File: config.mk
export PLATFORM = ihp-sg13g2
export DESIGN_NAME = neuron_ctrl
export DESIGN_NICKNAME = d
export VERILOG_FILES = /design/src/rtl/neuron_ctrl.sv
export SDC_FILE = /design/constraint.sdc
export NUM_CORES = 1
export LEC_CHECK = 0
export BUFFER_PORTS_ARGS = -buffer_cell sg13g2_buf_2
export CORE_ASPECT_RATIO = 0.75
export CORE_MARGIN = 24
export CORE_UTILIZATION = 56
export DETAILED_ROUTE_END_ITERATION = 12
export PLACE_DENSITY = 0.83
export SLEW_MARGIN = 15
export SYNTH_ARGS = -nofsm -noshare
export SYNTH_HDL_FRONTEND = slang
export SYNTH_SLANG_ARGS = --single-unit
File: constraint.sdc
create_clock -name clk -period 1.83 [get_ports clk]
set_input_delay 0.4575 -clock clk [delete_from_list [all_inputs] [get_ports clk]]
set_output_delay 0.4575 -clock clk [all_outputs]
set_load 0.005 [all_outputs]
File: src/rtl/neuron_ctrl.sv
// Local-port scheduler between a mesh switch and one neuron MAC/activation datapath.
// Gathers one operand per predecessor, replays them to the MAC, then fans the activation out to successors.
module neuron_ctrl #(
  parameter int unsigned NUM_PRED  = 4,
  parameter int unsigned NUM_SUCC  = 2,
  parameter logic [1:0]  MY_X      = 2'b01,
  parameter logic [1:0]  MY_Y      = 2'b00,
  parameter logic [15:0] SUCC_LIST = 16'h0000
) (
  input  logic        clk,
  input  logic        rst,
  input  logic [15:0] pkt_in,
  input  logic        pkt_in_valid,
  output logic        pkt_in_ready,
  output logic [7:0]  mac_data,
  output logic [1:0]  mac_waddr,
  output logic        mac_valid,
  output logic        mac_start,
  output logic        mac_last,
  input  logic [7:0]  act_in,
  input  logic        act_valid,
  output logic [15:0] pkt_out,
  output logic        pkt_out_valid,
  input  logic        pkt_out_ready,
  output logic        busy,
  output logic        err_drop
);

  // state    | meaning
  // COLLECT  | accept operand packets until every predecessor slot is filled
  // ISSUE    | replay slots 0..NUM_PRED-1 to the MAC, one per cycle
  // WAIT_ACT | wait (no timeout) for the activation pulse
  // SEND     | present one result packet per successor under backpressure
  typedef enum logic [1:0] {COLLECT, ISSUE, WAIT_ACT, SEND} state_t;

  localparam logic [3:0] FULL_MASK = 4'((1 << NUM_PRED) - 1);
  localparam logic [1:0] LAST_PRED = 2'(NUM_PRED - 1);
  localparam logic [1:0] LAST_SUCC = 2'(NUM_SUCC - 1);
  localparam logic [2:0] PRED_LIM  = 3'(NUM_PRED);

  state_t      state;
  logic [3:0]  bitmap;
  logic [7:0]  slot [4];
  logic [1:0]  issue_idx;
  logic [1:0]  send_idx;

  logic [7:0]  in_data;
  logic [1:0]  src_y;
  logic [3:0]  dst;
  logic        accept;
  logic        store_ok;
  logic [3:0]  bitmap_nxt;
  logic        gather_done;
  logic        unused_src_x;

  // Source x is carried in the packet but slots are indexed by source y only.
  assign unused_src_x = ^pkt_in[7:6];

  function automatic logic [3:0] succ_entry(input logic [1:0] k);
    return SUCC_LIST[{k, 2'b00} +: 4];
  endfunction

  always_comb begin
    in_data     = pkt_in[15:8];
    src_y       = pkt_in[5:4];
    dst         = pkt_in[3:0];
    accept      = pkt_in_valid && pkt_in_ready && (state == COLLECT);
    store_ok    = accept && (dst == {MY_X, MY_Y}) && ({1'b0, src_y} < PRED_LIM) && !bitmap[src_y];
    bitmap_nxt  = bitmap | (store_ok ? (4'b0001 << src_y) : 4'b0000);
    gather_done = ((bitmap_nxt & FULL_MASK) == FULL_MASK);
  end

  always_ff @(posedge clk) begin
    if (!rst) begin
      state         <= COLLECT;
      bitmap        <= 4'b0000;
      for (int i = 0; i < 4; i++) slot[i] <= 8'h00;
      issue_idx     <= 2'd0;
      send_idx      <= 2'd0;
      pkt_in_ready  <= 1'b1;
      mac_data      <= 8'h00;
      mac_waddr     <= 2'd0;
      mac_valid     <= 1'b0;
      mac_start     <= 1'b0;
      mac_last      <= 1'b0;
      pkt_out       <= 16'h0000;
      pkt_out_valid <= 1'b0;
      busy          <= 1'b0;
      err_drop      <= 1'b0;
    end else begin
      err_drop  <= 1'b0;
      mac_valid <= 1'b0;
      mac_start <= 1'b0;
      mac_last  <= 1'b0;
      mac_data  <= 8'h00;
      mac_waddr <= 2'd0;
      case (state)
        COLLECT: begin
          if (store_ok) slot[src_y] <= in_data;
          if (accept && !store_ok) err_drop <= 1'b1;
          bitmap <= bitmap_nxt;
          if (gather_done) begin
            state        <= ISSUE;
            pkt_in_ready <= 1'b0;
            busy         <= 1'b1;
            issue_idx    <= 2'd0;
          end
        end
        ISSUE: begin
          mac_valid <= 1'b1;
          mac_data  <= slot[issue_idx];
          mac_waddr <= issue_idx;
          mac_start <= (issue_idx == 2'd0);
          mac_last  <= (issue_idx == LAST_PRED);
          if (issue_idx == LAST_PRED) begin
            state     <= WAIT_ACT;
            issue_idx <= 2'd0;
          end else begin
            issue_idx <= issue_idx + 2'd1;
          end
        end
        WAIT_ACT: begin
          if (act_valid) begin
            state         <= SEND;
            send_idx      <= 2'd0;
            pkt_out       <= {act_in, MY_X, MY_Y, succ_entry(2'd0)};
            pkt_out_valid <= 1'b1;
          end
        end
        SEND: begin
          // pkt_out_valid is always high here, so ready alone is the handshake
          if (pkt_out_ready) begin
            if (send_idx == LAST_SUCC) begin
              state         <= COLLECT;
              send_idx      <= 2'd0;
              bitmap        <= 4'b0000;
              pkt_out       <= 16'h0000;
              pkt_out_valid <= 1'b0;
              pkt_in_ready  <= 1'b1;
              busy          <= 1'b0;
            end else begin
              send_idx <= send_idx + 2'd1;
              pkt_out  <= {pkt_out[15:4], succ_entry(send_idx + 2'd1)};
            end
          end
        end
        default: state <= COLLECT;
      endcase
    end
  end

endmodule

File: ihp-sg13g2_excerpts/config.mk
# Excerpt of ihp-sg13g2/config.mk
# A value set with ?= is a default, which the design's own settings replace.
export DONT_USE_CELLS += \
sg13g2_lgcp_1 \
sg13g2_sighold \
sg13g2_slgcp_1 \
sg13g2_dfrbp_2
export IO_PLACER_V ?= Metal2
export IO_PLACER_H ?= Metal3
export CORE_MARGIN ?= 17.5
export PLACE_DENSITY ?= 0.65
export MIN_ROUTING_LAYER    ?= Metal2
export MAX_ROUTING_LAYER    ?= Metal5
File: ihp-sg13g2_excerpts/tech.lef
# Excerpt of ihp-sg13g2/lef/sg13g2_tech.lef
LAYER Metal2
  TYPE ROUTING ;
  DIRECTION VERTICAL ;
  PITCH 0.48 ;
  WIDTH 0.20 ;
END Metal2
LAYER Metal3
  TYPE ROUTING ;
  DIRECTION HORIZONTAL ;
  PITCH 0.42 ;
  WIDTH 0.20 ;
END Metal3
LAYER Metal4
  TYPE ROUTING ;
  DIRECTION VERTICAL ;
  PITCH 0.48 ;
  WIDTH 0.20 ;
END Metal4
LAYER Metal5
  TYPE ROUTING ;
  DIRECTION HORIZONTAL ;
  PITCH 0.42 ;
  WIDTH 0.20 ;
END Metal5
# Excerpt of ihp-sg13g2/lef/sg13g2_stdcell.lef
SITE CoreSite
  CLASS CORE ;
  SIZE 0.48 BY 3.78 ;
END CoreSite
File: ihp-sg13g2_excerpts/setRC.tcl
# Excerpt of ihp-sg13g2/setRC.tcl
# Resistance in kohm and capacitance in pF, per um of wire. Final timing uses extracted values instead.
set_layer_rc -layer Metal2 -resistance 2.53519E-03 -capacitance 1.69121E-04
set_layer_rc -layer Metal3 -resistance 1.54329E-03 -capacitance 1.82832E-04
set_layer_rc -layer Metal4 -resistance 6.31424E-04 -capacitance 1.66454E-04
set_layer_rc -layer Metal5 -resistance 6.84051E-04 -capacitance 8.57431E-05
set_wire_rc -signal -resistance 2.07259E-03 -capacitance 1.73072E-04
set_wire_rc -clock -resistance 2.48603E-03 -capacitance 1.44812E-04
File: ihp-sg13g2_excerpts/cells.lib
/* An excerpt, not the whole library; the values are those that the flow read. It holds, for a
   selection of cell families, the type with the most total area after synthesis of run 1. It also
   covers part of the worst setup path after synthesis of run 1. Some of that path's arcs have their
   delay table, in full. Other cells, attributes and tables are omitted. */
/* ihp-sg13g2/lib/sg13g2_stdcell_typ_1p20V_25C.lib */
library (sg13g2_stdcell_typ_1p20V_25C) {
  delay_model : table_lookup;
  capacitive_load_unit (1,pf);
  leakage_power_unit : "1pW";
  time_unit : "1ns";
  voltage_unit : "1V";
  nom_temperature : 25;
  nom_voltage : 1.2;
  operating_conditions (sg13g2_stdcell_typ_1p20V_25C) {
    process : 1;
    temperature : 25;
    voltage : 1.2;
  }
  lu_table_template (TIMING_DELAY_7x7ds1) {
    variable_1 : input_net_transition;
    variable_2 : total_output_net_capacitance;
  }
  cell (sg13g2_a21oi_1) {
    area : 9.072;
    cell_leakage_power : 114.477;
    pin (Y) {
      direction : "output";
      function : "!((A1*A2)+B1)";
    }
    pin (A1) {
      direction : "input";
      capacitance : 0.00301392;
    }
    pin (A2) {
      direction : "input";
      capacitance : 0.00304949;
    }
    pin (B1) {
      direction : "input";
      capacitance : 0.00287829;
    }
  }
  cell (sg13g2_buf_8) {
    area : 23.5872;
    pin (X) {
      direction : "output";
      function : "A";
      timing () {
        related_pin : "A";
        timing_sense : positive_unate;
        timing_type : combinational;
        cell_fall (TIMING_DELAY_7x7ds1) {
          index_1 ("0.0186, 0.0966, 0.174, 0.3294, 0.6408, 1.263, 2.5074");
          index_2 ("0.001, 0.1872, 0.312, 0.5184, 0.864, 1.44, 2.4");
          values ( \
            "0.0630408, 0.128584, 0.164302, 0.222447, 0.319423, 0.480942, 0.749679", \
            "0.100198, 0.166951, 0.202729, 0.260967, 0.357986, 0.519298, 0.787991", \
            "0.124937, 0.193854, 0.229647, 0.287936, 0.384826, 0.546217, 0.814808", \
            "0.160674, 0.234479, 0.270332, 0.328381, 0.425315, 0.58644, 0.855168", \
            "0.209615, 0.292884, 0.329405, 0.386781, 0.483137, 0.643491, 0.912004", \
            "0.270826, 0.368124, 0.405768, 0.465241, 0.5607, 0.720198, 0.98756", \
            "0.347584, 0.465706, 0.509064, 0.569767, 0.666411, 0.82741, 1.09411" \
          );
        }
      }
    }
    pin (A) {
      direction : "input";
      capacitance : 0.00856578;
    }
  }
  cell (sg13g2_dfrbpq_1) {
    area : 48.9888;
    cell_leakage_power : 510.516;
    pin (Q) {
      direction : "output";
      function : "IQ";
    }
    pin (CLK) {
      direction : "input";
      capacitance : 0.00276968;
    }
    pin (D) {
      direction : "input";
      capacitance : 0.00141962;
    }
    pin (RESET_B) {
      direction : "input";
      capacitance : 0.00508666;
    }
    ff (IQ,IQN) {
      clear : "RESET_B'";
      clocked_on : "CLK";
      next_state : "D";
    }
  }
  cell (sg13g2_mux4_1) {
    area : 38.1024;
    cell_leakage_power : 464.975;
    pin (X) {
      direction : "output";
      function : "(A0*(!S0*!S1))+(A1*(S0*!S1))+(A2*(!S0*S1))+(A3*(S0*S1))";
    }
    pin (A0) {
      direction : "input";
      capacitance : 0.0027824;
    }
    pin (A1) {
      direction : "input";
      capacitance : 0.00275974;
    }
    pin (A2) {
      direction : "input";
      capacitance : 0.00278105;
    }
    pin (A3) {
      direction : "input";
      capacitance : 0.00284281;
    }
    pin (S0) {
      direction : "input";
      capacitance : 0.00824878;
    }
    pin (S1) {
      direction : "input";
      capacitance : 0.00501805;
    }
  }
  cell (sg13g2_or4_1) {
    area : 14.5152;
    pin (X) {
      direction : "output";
      function : "(A+B+C+D)";
      timing () {
        related_pin : "D";
        timing_sense : positive_unate;
        timing_type : combinational;
        cell_fall (TIMING_DELAY_7x7ds1) {
          index_1 ("0.0186, 0.0966, 0.174, 0.3294, 0.6408, 1.263, 2.5074");
          index_2 ("0.001, 0.0234, 0.039, 0.0648, 0.108, 0.18, 0.3");
          values ( \
            "0.140717, 0.227439, 0.269335, 0.331066, 0.429531, 0.590212, 0.856676", \
            "0.166576, 0.253652, 0.295168, 0.357419, 0.455544, 0.61642, 0.883114", \
            "0.190548, 0.278023, 0.319844, 0.382225, 0.48088, 0.641735, 0.908405", \
            "0.228767, 0.317814, 0.359922, 0.422907, 0.522306, 0.683671, 0.950641", \
            "0.28448, 0.377771, 0.420189, 0.482628, 0.582711, 0.744735, 1.0125", \
            "0.356484, 0.462667, 0.506908, 0.571073, 0.669032, 0.830473, 1.09893", \
            "0.458188, 0.582065, 0.629707, 0.696459, 0.79715, 0.960207, 1.22607" \
          );
        }
      }
    }
    pin (A) {
      direction : "input";
      capacitance : 0.00258785;
    }
    pin (B) {
      direction : "input";
      capacitance : 0.00249715;
    }
    pin (C) {
      direction : "input";
      capacitance : 0.00246439;
    }
    pin (D) {
      direction : "input";
      capacitance : 0.00238229;
    }
  }
}
---- Cells and area after synthesis of run 1, for the excerpt's cell types ----
cells by type
  cell              number  area of all instances (um^2)
  dfrbpq_1          67      3282.2
  mux4_1            9       342.9
  a21oi_1           32      290.3
  buf_8             2       47.2
  or4_1             1       14.5
  other types (27)  205     1806.7
  total             316     5783.9

---- Worst setup path after synthesis of run 1, arc by arc ----
OpenSTA, ideal clock, no wires.
launch
  path kind ............................... input port to flip-flop
  input arrival ........................... 0.4575 ns
arcs
  cell     arc       edges         slew at the input (ns)  fanout  load capacitance (pF)  arc delay (ns)  arrival at the output (ns)
  nor2b_2  B_N to Y  rise to rise  0.0000                  3       0.0088                 0.0924          0.5499
  nand4_1  D to Y    rise to fall  0.0545                  5       0.0163                 0.2177          0.7676
  or4_1    D to X    fall to fall  0.2129                  1       0.0036                 0.2101          0.9777
  buf_4    A to X    fall to fall  0.0465                  7       0.0246                 0.0923          1.0700
  buf_8    A to X    fall to fall  0.0344                  10      0.0278                 0.0800          1.1500
  o21ai_1  A1 to Y   fall to rise  0.0265                  1       0.0026                 0.0809          1.2309
  and2_1   B to X    rise to rise  0.0692                  1       0.0014                 0.0922          1.3231
end of the path
  data arrival time ....................... 1.3231 ns
  data required time ...................... 1.7139 ns
  setup slack ............................. 0.3908 ns

==> results.sh, run 1 <==
export IMPL_status="complete, but fails checks"
export IMPL_violations="fanout limit"
export IMPL_start_util_pct=59.4
export IMPL_hold_buffers=0
export IMPL_cts_resized=0
export IMPL_max_slew_margin_rel_pct=84.3
export IMPL_crit_chain="nor2_2, and4_1, nand4_1, buf_2, buf_1, or2_1, a21oi_1"
export IMPL_worstMarginPinSlew_ps=394
export IMPL_core_region_area_mm2=0.00974
export IMPL_grt_pass1_vias=2531
export IMPL_gp_congestion=0.483
export IMPL_synth_cell_types=32
export IMPL_p_leak_uw=0.201
export IMPL_fin_tns_setup_ps=0
export IMPL_ioPinCount=62
export IMPL_root_buffer="buf_4"
export IMPL_synth_common_cells="67 x dfrbpq_1, 35 x nand2_1, 32 x a21oi_1"
export IMPL_path_delay_family="simple AND/OR/NAND/NOR gates"
export IMPL_gr_usage_all_layers_pct=6.41
export IMPL_cts_htree_levels=4
export IMPL_yosys_top_cells_area="dfrbpq_1 57%, mux4_1 5.9%, a21oi_1 5.0%"
export IMPL_ys_warn_count=1
export IMPL_drv_fanout=1
export IMPL_cp_start_kind="flop"
export IMPL_slowest_stage="dfrbpq_1"
export IMPL_critPathMaxFanout=8
export IMPL_grt_start_max_net_pins=17
export IMPL_via_per_inst=5.24
export IMPL_numCtsBuffers=17
export IMPL_cts_tree="done"
export IMPL_n_antenna_cell=0
export IMPL_finalSetupViolations=0
export IMPL_antenna_found_initial=0
export IMPL_die_area_mm2=0.0225
export IMPL_drt_iter0_drc=184
export IMPL_rows=22
export IMPL_groute_layer_metal4_usage_pct=0
export IMPL_critPathMaxStageDelay_ps=230
export IMPL_cts_setup_buffers=0
export IMPL_ir_drop_v=0.00629
export IMPL_hold_end="slot[1][4]$_SDFFCE_PN0P_"
export IMPL_fin_crit_sh_pct=73.1
export IMPL_layout_setup_ws_ps=492
export IMPL_synth_mux_area_share_pct=7.18
export IMPL_finalNetCount=481
export IMPL_worstSetupEndpointType="flop"
export IMPL_layout_min_cycle_time_ps=1340
export IMPL_grt_busiest_layer="Metal2"
export IMPL_netlist_area_mm2=0.00578
export IMPL_synth_compound_area_share_pct=11.1
export IMPL_hp_class="reg -> reg"
export IMPL_die_h_um=136
export IMPL_synth_seq_cells=67
export IMPL_vias=2426
export IMPL_drive_above_1_share_pct=16.2
export IMPL_worst_setup_path_type="reg -> reg"
export IMPL_grt_use_metal3_pct=9.80
export IMPL_die_w_um=165
export IMPL_yosysMostFrequentCell="dfrbpq_1"
export IMPL_hold_depth=2
export IMPL_wire_per_inst_um=21.5
export IMPL_hold_start="slot[1][4]$_SDFFCE_PN0P_"
export IMPL_r2r_end="slot[3][5]$_DFFE_PP_"
export IMPL_cts_path_max_buffers=2
export IMPL_synth_top_flop_cell="dfrbpq_1"
export IMPL_yosysSeqAreaShare_pct=56.7
export IMPL_cts_sinks=67
export IMPL_cts_clk_slew_worst_paths_ps=30
export IMPL_yosys_area_share_simple_pct=18.8
export IMPL_io_buffers=52
export IMPL_netlist_instances=316
export IMPL_powerDensity_mw_per_mm2=448
export IMPL_r2r_start="state[1]$_SDFFE_PN0P_"
export IMPL_area_growth_pct=23.6
export IMPL_synth_comb_area_leader="simple AND/OR/NAND/NOR gates"
export IMPL_metal2_usage_pct=16.6
export IMPL_syn_area_per_cell_um2=18.3
export IMPL_clock_latency_ps=330
export IMPL_drc_errors=0
export IMPL_crit_buf_inv=2
export IMPL_synth_xor_area_share_pct=0
export IMPL_arrival_ps=1540
export IMPL_drt_pre_antenna_iters=4
export IMPL_finalWirelength_um=9940
export IMPL_yosys_area_top_type="dfrbpq_1"
export IMPL_r2r_slack_ps=490
export IMPL_dp_slack_ps=192
export IMPL_cp_required_ps=2030
export IMPL_synthDominantCellAreaShare_pct=56.7
export IMPL_taps=0
export IMPL_clock_skew_ps=2.46
export IMPL_hold_violations=0
export IMPL_fmax_mhz=747
export IMPL_cap_violations=0
export IMPL_r2r_cells=7
export IMPL_grt_overflow=0
export IMPL_rsz0062_at_grt="false"
export IMPL_grt_first_pass_wirelength_um=15900
export IMPL_hpwl_um=7680
export IMPL_final_max_slew_viol_count=0
export IMPL_ant_nets=0
## worst max-delay path by stage
| stage | start | cells past startpoint | slack (ps) | endpoint |
|---|---|---|---|---|
| after detailed placement | pkt_in[2] | 8 | 190 | slot[3][4]$_DFFE_PP_ |
| final | state[1]$_SDFFE_PN0P_ | 7 | 490 | slot[3][5]$_DFFE_PP_ |
| after global routing | state[1]$_SDFFE_PN0P_ | 7 | 360 | slot[3][5]$_DFFE_PP_ |
| after floorplan | pkt_in[2] | 7 | 390 | bitmap[2]$_SDFFE_PN0P_ |
| after global placement | pkt_in[2] | 8 | 230 | slot[3][6]$_DFFE_PP_ |
| after CTS | state[1]$_SDFFE_PN0P_ | 7 | 490 | slot[3][5]$_DFFE_PP_ |
## metrics by stage
step / hold WS (ps) / power (uW) / util, % / cells / cell area, um^2
2_1_floorplan: 262 / 2090 / - / 388 / 6310
3_3_place_gp: 272 / 2120 / 68.6 / 433 / 6680
3_5_place_dp: 276 / 2120 / 68.6 / 433 / 6680
4_1_cts: 285 / 3220 / 73.4 / 463 / 7150
5_1_grt: 282 / 3300 / 73.4 / 463 / 7150
6_report: 291 / 3200 / 73.4 / 463 / 7150
## logic make-up after synthesis
group / count (synthesis)
AO/OA/AOI/OAI: 66
AND/OR/NAND/NOR: 124
buffers and inverters: 44
other: 2
flip-flops: 67
multiplexers: 13
## state kept, by name, summed over array words and instances, names as in the netlist
name          flops
mac_waddr         2
send_idx          2
issue_idx         2
err_drop          1
bitmap            4
busy              1
mac_start         1
state             2
pkt_out           9
mac_data          8
mac_last          1
mac_valid         1
slot             32
pkt_in_ready      1
## metal layers
metal,part of all wire (%),wire [um]
Metal5,0,0
Metal4,1.4,137
Metal3,42,4190
Metal2,57,5620
## where the power goes
part	switching [uW]	internal (uW)
clock network	417	680
logic	60.4	55.3
registers	6.08	1990
total	484	2720
## cells in the final DEF, fill, tap and decap left out, drive strengths merged, types with 9 or more instances in the layout
cell type  synthesis  final
mux4               9      9
a22oi             12     12
inv               14     27
o21ai             16     16
dfrbpq            67     67
buf               30     92
tiehi              1     67
or2               14     14
and2              23     23
a21oi             32     32
nand2             36     36
nor2              20     20
nand2b             9      9
## worst reg2reg max path: stages (launching register included)
cell	delay, ps
dfrbpq_1	230
nor2_2	110
and4_1	230
nand4_1	130
buf_2	140
buf_1	160
or2_1	130
a21oi_1	80
## layout make-up
class	count	area, um^2
Clock buffer	17	392
Clock inverter	13	70.8
Fill cell	441	2590
Inverter	14	76.2
Multi-Input combinational cell	203	2150
Sequential cell	67	3280
Tie cell	74	537
Timing Repair Buffer	75	640
Note: power is estimated with default switching activity, not from simulation.
==> inputs of run 2 (changes only) <==
CORE_UTILIZATION = 50   (was 56)
PLACE_DENSITY = 0.78   (was 0.83)
clock period = 1.1 ns   (was 1.83 ns; I/O delays follow)
==> run 2 against run 1 <==
- the run ends with fanout limit, setup timing unresolved
- sequential power grew 66%
- setup slack got worse by 570 ps
- global-route usage increased by 0.24 points
- clock-buffer cell count is the same
- worst hold slack lost 160 ps
- highest routed layer unchanged
==> results.sh, run 2 (synthesis results as in run 1) <==
export IMPL_largest_reg_flops=32
export IMPL_layout_min_cycle_time_ps=1180
export IMPL_cts_clk_slew_worst_paths_ps=30
export IMPL_drv_fanout=1
export IMPL_io_buffers=52
export IMPL_grt_pass1_vias=2836
export IMPL_powerDensity_mw_per_mm2=674
export IMPL_arrival_ps=1390
export IMPL_cts_htree_levels=4
export IMPL_grt_start_max_net_pins=17
export IMPL_hold_buffers=0
export IMPL_cp_start_kind="flop"
export IMPL_drt_iter0_drc=122
export IMPL_max_slew_margin_rel_pct=90.0
export IMPL_clock_latency_ps=330
export IMPL_clock_skew_ps=2.20
export IMPL_status="complete, but fails checks"
export IMPL_placedInstanceArea_mm2=0.00709
export IMPL_die_h_um=141
export IMPL_grt_first_pass_wirelength_um=18100
export IMPL_layout_setup_ws_ps=-77.4
export IMPL_fillerInstances=478
export IMPL_core_region_area_mm2=0.0108
export IMPL_final_max_slew_viol_count=0
export IMPL_cp_required_ps=1310
export IMPL_area_growth_pct=38.1
export IMPL_dp_slack_ps=-236
export IMPL_p_leak_uw=0.228
export IMPL_finalSetupViolations=27
export IMPL_root_buffer="buf_4"
export IMPL_start_util_pct=53.7
export IMPL_n_antenna_cell=0
export IMPL_ioPinCount=62
export IMPL_finalWirelength_um=11600
export IMPL_fin_crit_sh_pct=107
export IMPL_cap_violations=0
export IMPL_vias=2636
export IMPL_drt_pre_antenna_iters=4
export IMPL_hp_class="in -> reg"
export IMPL_cts_path_max_buffers=2
export IMPL_grt_overflow=0
export IMPL_antenna_found_initial=0
export IMPL_ant_nets=0
export IMPL_cts_sinks=67
export IMPL_wire_per_inst_um=22.7
export IMPL_most_common_layout_cells="67 x dfrbpq_1, 67 x tiehi, 67 x buf_2"
export IMPL_violations="fanout limit, setup timing"
export IMPL_hpwl_um=8600
export IMPL_ir_drop_v=0.0230
export IMPL_drc_errors=0
export IMPL_critPathMaxFanout=4
export IMPL_drive_above_1_share_pct=28.0
export IMPL_worstSetupEndpointType="flop"
export IMPL_rows=23
export IMPL_hold_violations=0
export IMPL_worstMarginPinSlew_ps=251
export IMPL_via_per_inst=5.17
export IMPL_taps=0
export IMPL_rsz0062_at_grt="true"
export IMPL_die_area_mm2=0.0243
export IMPL_top_register="slot"
export IMPL_finalInstanceArea_mm2=0.00799
export IMPL_gr_usage_all_layers_pct=6.65
export IMPL_worst_setup_path_type="reg -> reg"
export IMPL_finalNetCount=528
export IMPL_gp_congestion=0.486
export IMPL_die_w_um=172
export IMPL_cts_tree="done"
export IMPL_reg_largest_list="slot: 32 flops, pkt_out: 9 flops, mac_data: 8 flops"
export IMPL_numCtsBuffers=17
export IMPL_fmax_mhz=849
run 2: cell count changes in the layout (fill, tap and decap cells not counted), moves of 2 or more:
| cell | previous run | this run |
|---|---|---|
| buf_2 | 53 | 67 |
| a21oi_1 | 32 | 14 |
| buf_4 | 1 | 5 |
| nand2_2 | 1 | 11 |
| nor2b_1 | 6 | 4 |
| buf_1 | 22 | 34 |
| nor2b_2 | 1 | 3 |
| buf_8 | 16 | 32 |
| a21oi_2 | 0 | 18 |
| nand2_1 | 35 | 25 |
run 2: per-layer routing:
layer	vias to the layer above	wire length, um	part of all wire, %	global-route usage [%]
Metal1	1424	-	-	-
Metal2	1167	6320	55	16.4
Metal3	45	4860	42	10.7
Metal4	0	379	3.3	0.130
Metal5	-	0	0	0
run 2: report_power, final:
group | total, uW | switching [uW] | internal [uW]
Combinational | 241 | 124 | 117
Sequential | 3310 | 5.51 | 3300
Clock | 1840 | 711 | 1130
run 2: critical path, cell delays in order (launching register included):
cell and delay (ps):
dfrbpq_1 180, nor2_2 70, nand4_1 130, buf_4 110, or4_1 250, buf_1 110, mux2_1 130, and2_1 90
run 2: timing repair:
| item | 4_1_cts | 5_1_grt |
|---|---|---|
| setup buffers | 12 | 4 |
| endpoints found under the setup margin | 42 | 56 |
| hold endpoints to repair | 0 | 0 |
| pin swaps | 10 | 13 |
| resized for setup | 18 | 38 |
run 2: cell type report:
cell class / count / area [um^2] / share of cell area, %
Clock buffer: 17 / 392 / 4.90
Clock inverter: 13 / 70.8 / 0.886
Inverter: 14 / 76.2 / 0.954
Multi-Input combinational cell: 203 / 2300 / 28.7
Sequential cell: 67 / 3280 / 41.1
Tie cell: 74 / 537 / 6.72
Timing Repair Buffer: 122 / 1340 / 16.7
run 2: worst paths after layout:
path,from,endpoint,slack [ps],cells past startpoint
worst max-delay path,state[1]$_SDFFE_PN0P_,slot[2][7]$_SDFFCE_PN0P_,-80,7
worst min-delay path,pkt_in[10],slot[0][2]$_SDFFCE_PN0P_,130,3
worst max register to register,state[1]$_SDFFE_PN0P_,slot[2][7]$_SDFFCE_PN0P_,-80,7
worst min register to register,slot[1][5]$_SDFFCE_PN0P_,slot[1][5]$_SDFFCE_PN0P_,290,2
run 2: stage by stage:
step / setup TNS [ps] / instances / power (uW) / util [%] / hold WS, ps
finish: -1570 / 510 / 5390 / 74.2 / 127
global route: -3440 / 510 / 5570 / 74.2 / 101
global placement: -4630 / 465 / 3550 / 65.9 / 273
CTS: -1670 / 507 / 5410 / 72.1 / 113
floorplan: -1770 / 388 / 3480 / - / 262
detailed placement: -6040 / 465 / 3560 / 65.9 / 279
==> inputs of run 3 (changes only) <==
CORE_MARGIN = 20   (was 24)
==> run 3 against run 2 <==
- the flow still finishes with violations (fanout limit, setup timing)
- clock power hardly changed
- register-to-register slack barely moved
- first-iteration DRC count rose by 30%
- via count fell by 0.46%
- sequential share of layout area rose by 0.66 points
- worst hold slack worse by 0.83 ps
- wire length shrank 2.1%
- clock skew increased by 4.2 ps
- combinational power is 5% lower
- clock-buffer cell count is the same
- core utilization decreased by 1.1 points
- flip-flop and latch count stayed put
- highest routed layer unchanged
==> results.sh, run 3 (synthesis results as in run 1) <==
export IMPL_status="complete, but fails checks"
export IMPL_violations="fanout limit, setup timing"
export IMPL_layout_min_cycle_time_ps=1190
export IMPL_dp_cells=470
export IMPL_n_antenna_cell=0
export IMPL_clock_latency_ps=330
export IMPL_critPathMaxFanout=3
export IMPL_rows=23
export IMPL_ant_nets=0
export IMPL_hold_violations=0
export IMPL_fmax_mhz=839
export IMPL_io_buffers=52
export IMPL_ioPinCount=62
export IMPL_finalNetCount=526
export IMPL_start_util_pct=53.7
export IMPL_vias=2624
export IMPL_drt_iter0_drc=159
export IMPL_core_region_area_mm2=0.0108
export IMPL_finalWirelength_um=11300
export IMPL_drc_errors=0
export IMPL_root_buffer="buf_4"
export IMPL_p_leak_uw=0.232
export IMPL_cp_required_ps=1300
export IMPL_die_area_mm2=0.0219
export IMPL_clock_skew_ps=6.40
export IMPL_largest_reg_flops=32
export IMPL_worst_setup_path_type="reg -> reg"
export IMPL_worstSetupEndpointType="flop"
export IMPL_wl_metal3_um=4560
export IMPL_worstMarginPinSlew_ps=227
export IMPL_hpwl_um=8380
export IMPL_grt_pass1_vias=2723
export IMPL_cap_violations=0
export IMPL_grt_first_pass_wirelength_um=17800
export IMPL_final_max_slew_viol_count=0
export IMPL_die_w_um=164
export IMPL_finalInstanceArea_mm2=0.00787
export IMPL_cts_sinks=67
export IMPL_antenna_found_initial=0
export IMPL_placedInstanceArea_mm2=0.00709
export IMPL_via_per_inst=5.17
export IMPL_area_growth_pct=36.0
export IMPL_cts_htree_levels=4
export IMPL_slowest_stage="or4_1"
export IMPL_taps=0
export IMPL_layout_setup_ws_ps=-91.6
export IMPL_fillerInstances=486
export IMPL_grt_overflow=0
export IMPL_ir_drop_v=0.0106
export IMPL_hp_class="in -> reg"
export IMPL_most_common_layout_cells="67 x tiehi, 66 x dfrbpq_1, 66 x buf_2"
export IMPL_critPathMaxStageDelay_ps=250
export IMPL_drv_fanout=1
export IMPL_cp_start_kind="flop"
export IMPL_layout_commonest_cell="tiehi"
export IMPL_rsz0062_at_grt="true"
export IMPL_powerDensity_mw_per_mm2=682
export IMPL_finalSetupViolations=34
export IMPL_cts_path_max_buffers=2
export IMPL_numCtsBuffers=17
export IMPL_wl_metal2_um=6540
export IMPL_arrival_ps=1390
export IMPL_drt_pre_antenna_iters=4
export IMPL_final_cells=508
export IMPL_die_h_um=133
export IMPL_gp_congestion=0.507
export IMPL_reg_largest_list="slot: 32 flops, pkt_out: 9 flops, mac_data: 8 flops"
export IMPL_cts_clk_slew_worst_paths_ps=30
export IMPL_wire_per_inst_um=22.3
export IMPL_top_register="slot"
export IMPL_cts_tree="done"
export IMPL_drive_above_1_share_pct=25.8
export IMPL_max_slew_margin_rel_pct=91.0
export IMPL_fin_crit_sh_pct=108
export IMPL_metal4WireLength_um=222
export IMPL_grt_start_max_net_pins=17
export IMPL_gr_usage_all_layers_pct=7.30
export IMPL_crit_chain="nor2_2, nand4_1, or4_1, buf_4, buf_1, or2_1, a21oi_2"
run 3: through the flow:
step	setup WS (ps)	TNS [ps]	power (uW)	utilization [%]	hold WS [ps]
after detailed placement	-252	-8150	3550	65.9	280
after CTS	-101	-2150	5400	72.4	113
final	-91.6	-2280	5370	73.1	126
after global placement	-208	-6180	3550	65.9	272
after floorplan	-136	-1770	3480	-	262
after global routing	-169	-5430	5550	73.1	104
run 3: path summary, 6_finish.rpt:
check / start / to / slack (ps) / cells after the start
hold / removal: pkt_in[14] / slot[0][6]$_SDFFCE_PN0P_ / 130 / 3
setup / recovery: state[1]$_SDFFE_PN0P_ / slot[2][2]$_SDFFCE_PN0P_ / -90 / 7
setup reg to reg: state[1]$_SDFFE_PN0P_ / slot[2][2]$_SDFFCE_PN0P_ / -90 / 7
hold reg to reg: slot[1][6]$_SDFFCE_PN0P_ / slot[1][6]$_SDFFCE_PN0P_ / 290 / 2
run 3: repair_timing:
action / in CTS / in global routing
gates resized for setup: 21 / 19
hold buffers: 0 / 0
setup buffers: 9 / 2
endpoints found under the setup margin: 47 / 62
pin swaps: 11 / 15
run 3: layout make-up:
type	instances	area (um^2)	area share [%]
Sequential cell	67	3280	41.7
Multi-Input combinational cell	203	2240	28.5
Timing Repair Buffer	120	1270	16.1
Clock inverter	13	70.8	0.899
Tie cell	74	537	6.82
Inverter	14	76.2	0.968
Clock buffer	17	392	4.98
run 3: where the power goes:
group	internal [uW]	switching (uW)	total, uW
registers	3300	5.04	3310
clock network	1130	703	1830
logic	111	119	229
run 3: worst max-delay path, delay by kind of cell, from the launching register on:
kind                   cells  cell delay [ps]
AO/OA/AOI/OAI              1               60
flip-flops                 1              190
buffers and inverters      2              190
AND/OR/NAND/NOR            4              630
run 3: layer usage:
layer,global-route usage [%],vias up,share of wire (%)
Metal4,0,0,2.0
Metal5,0,-,0
Metal1,-,1415,-
Metal2,19.1,1154,58
Metal3,11.0,55,40
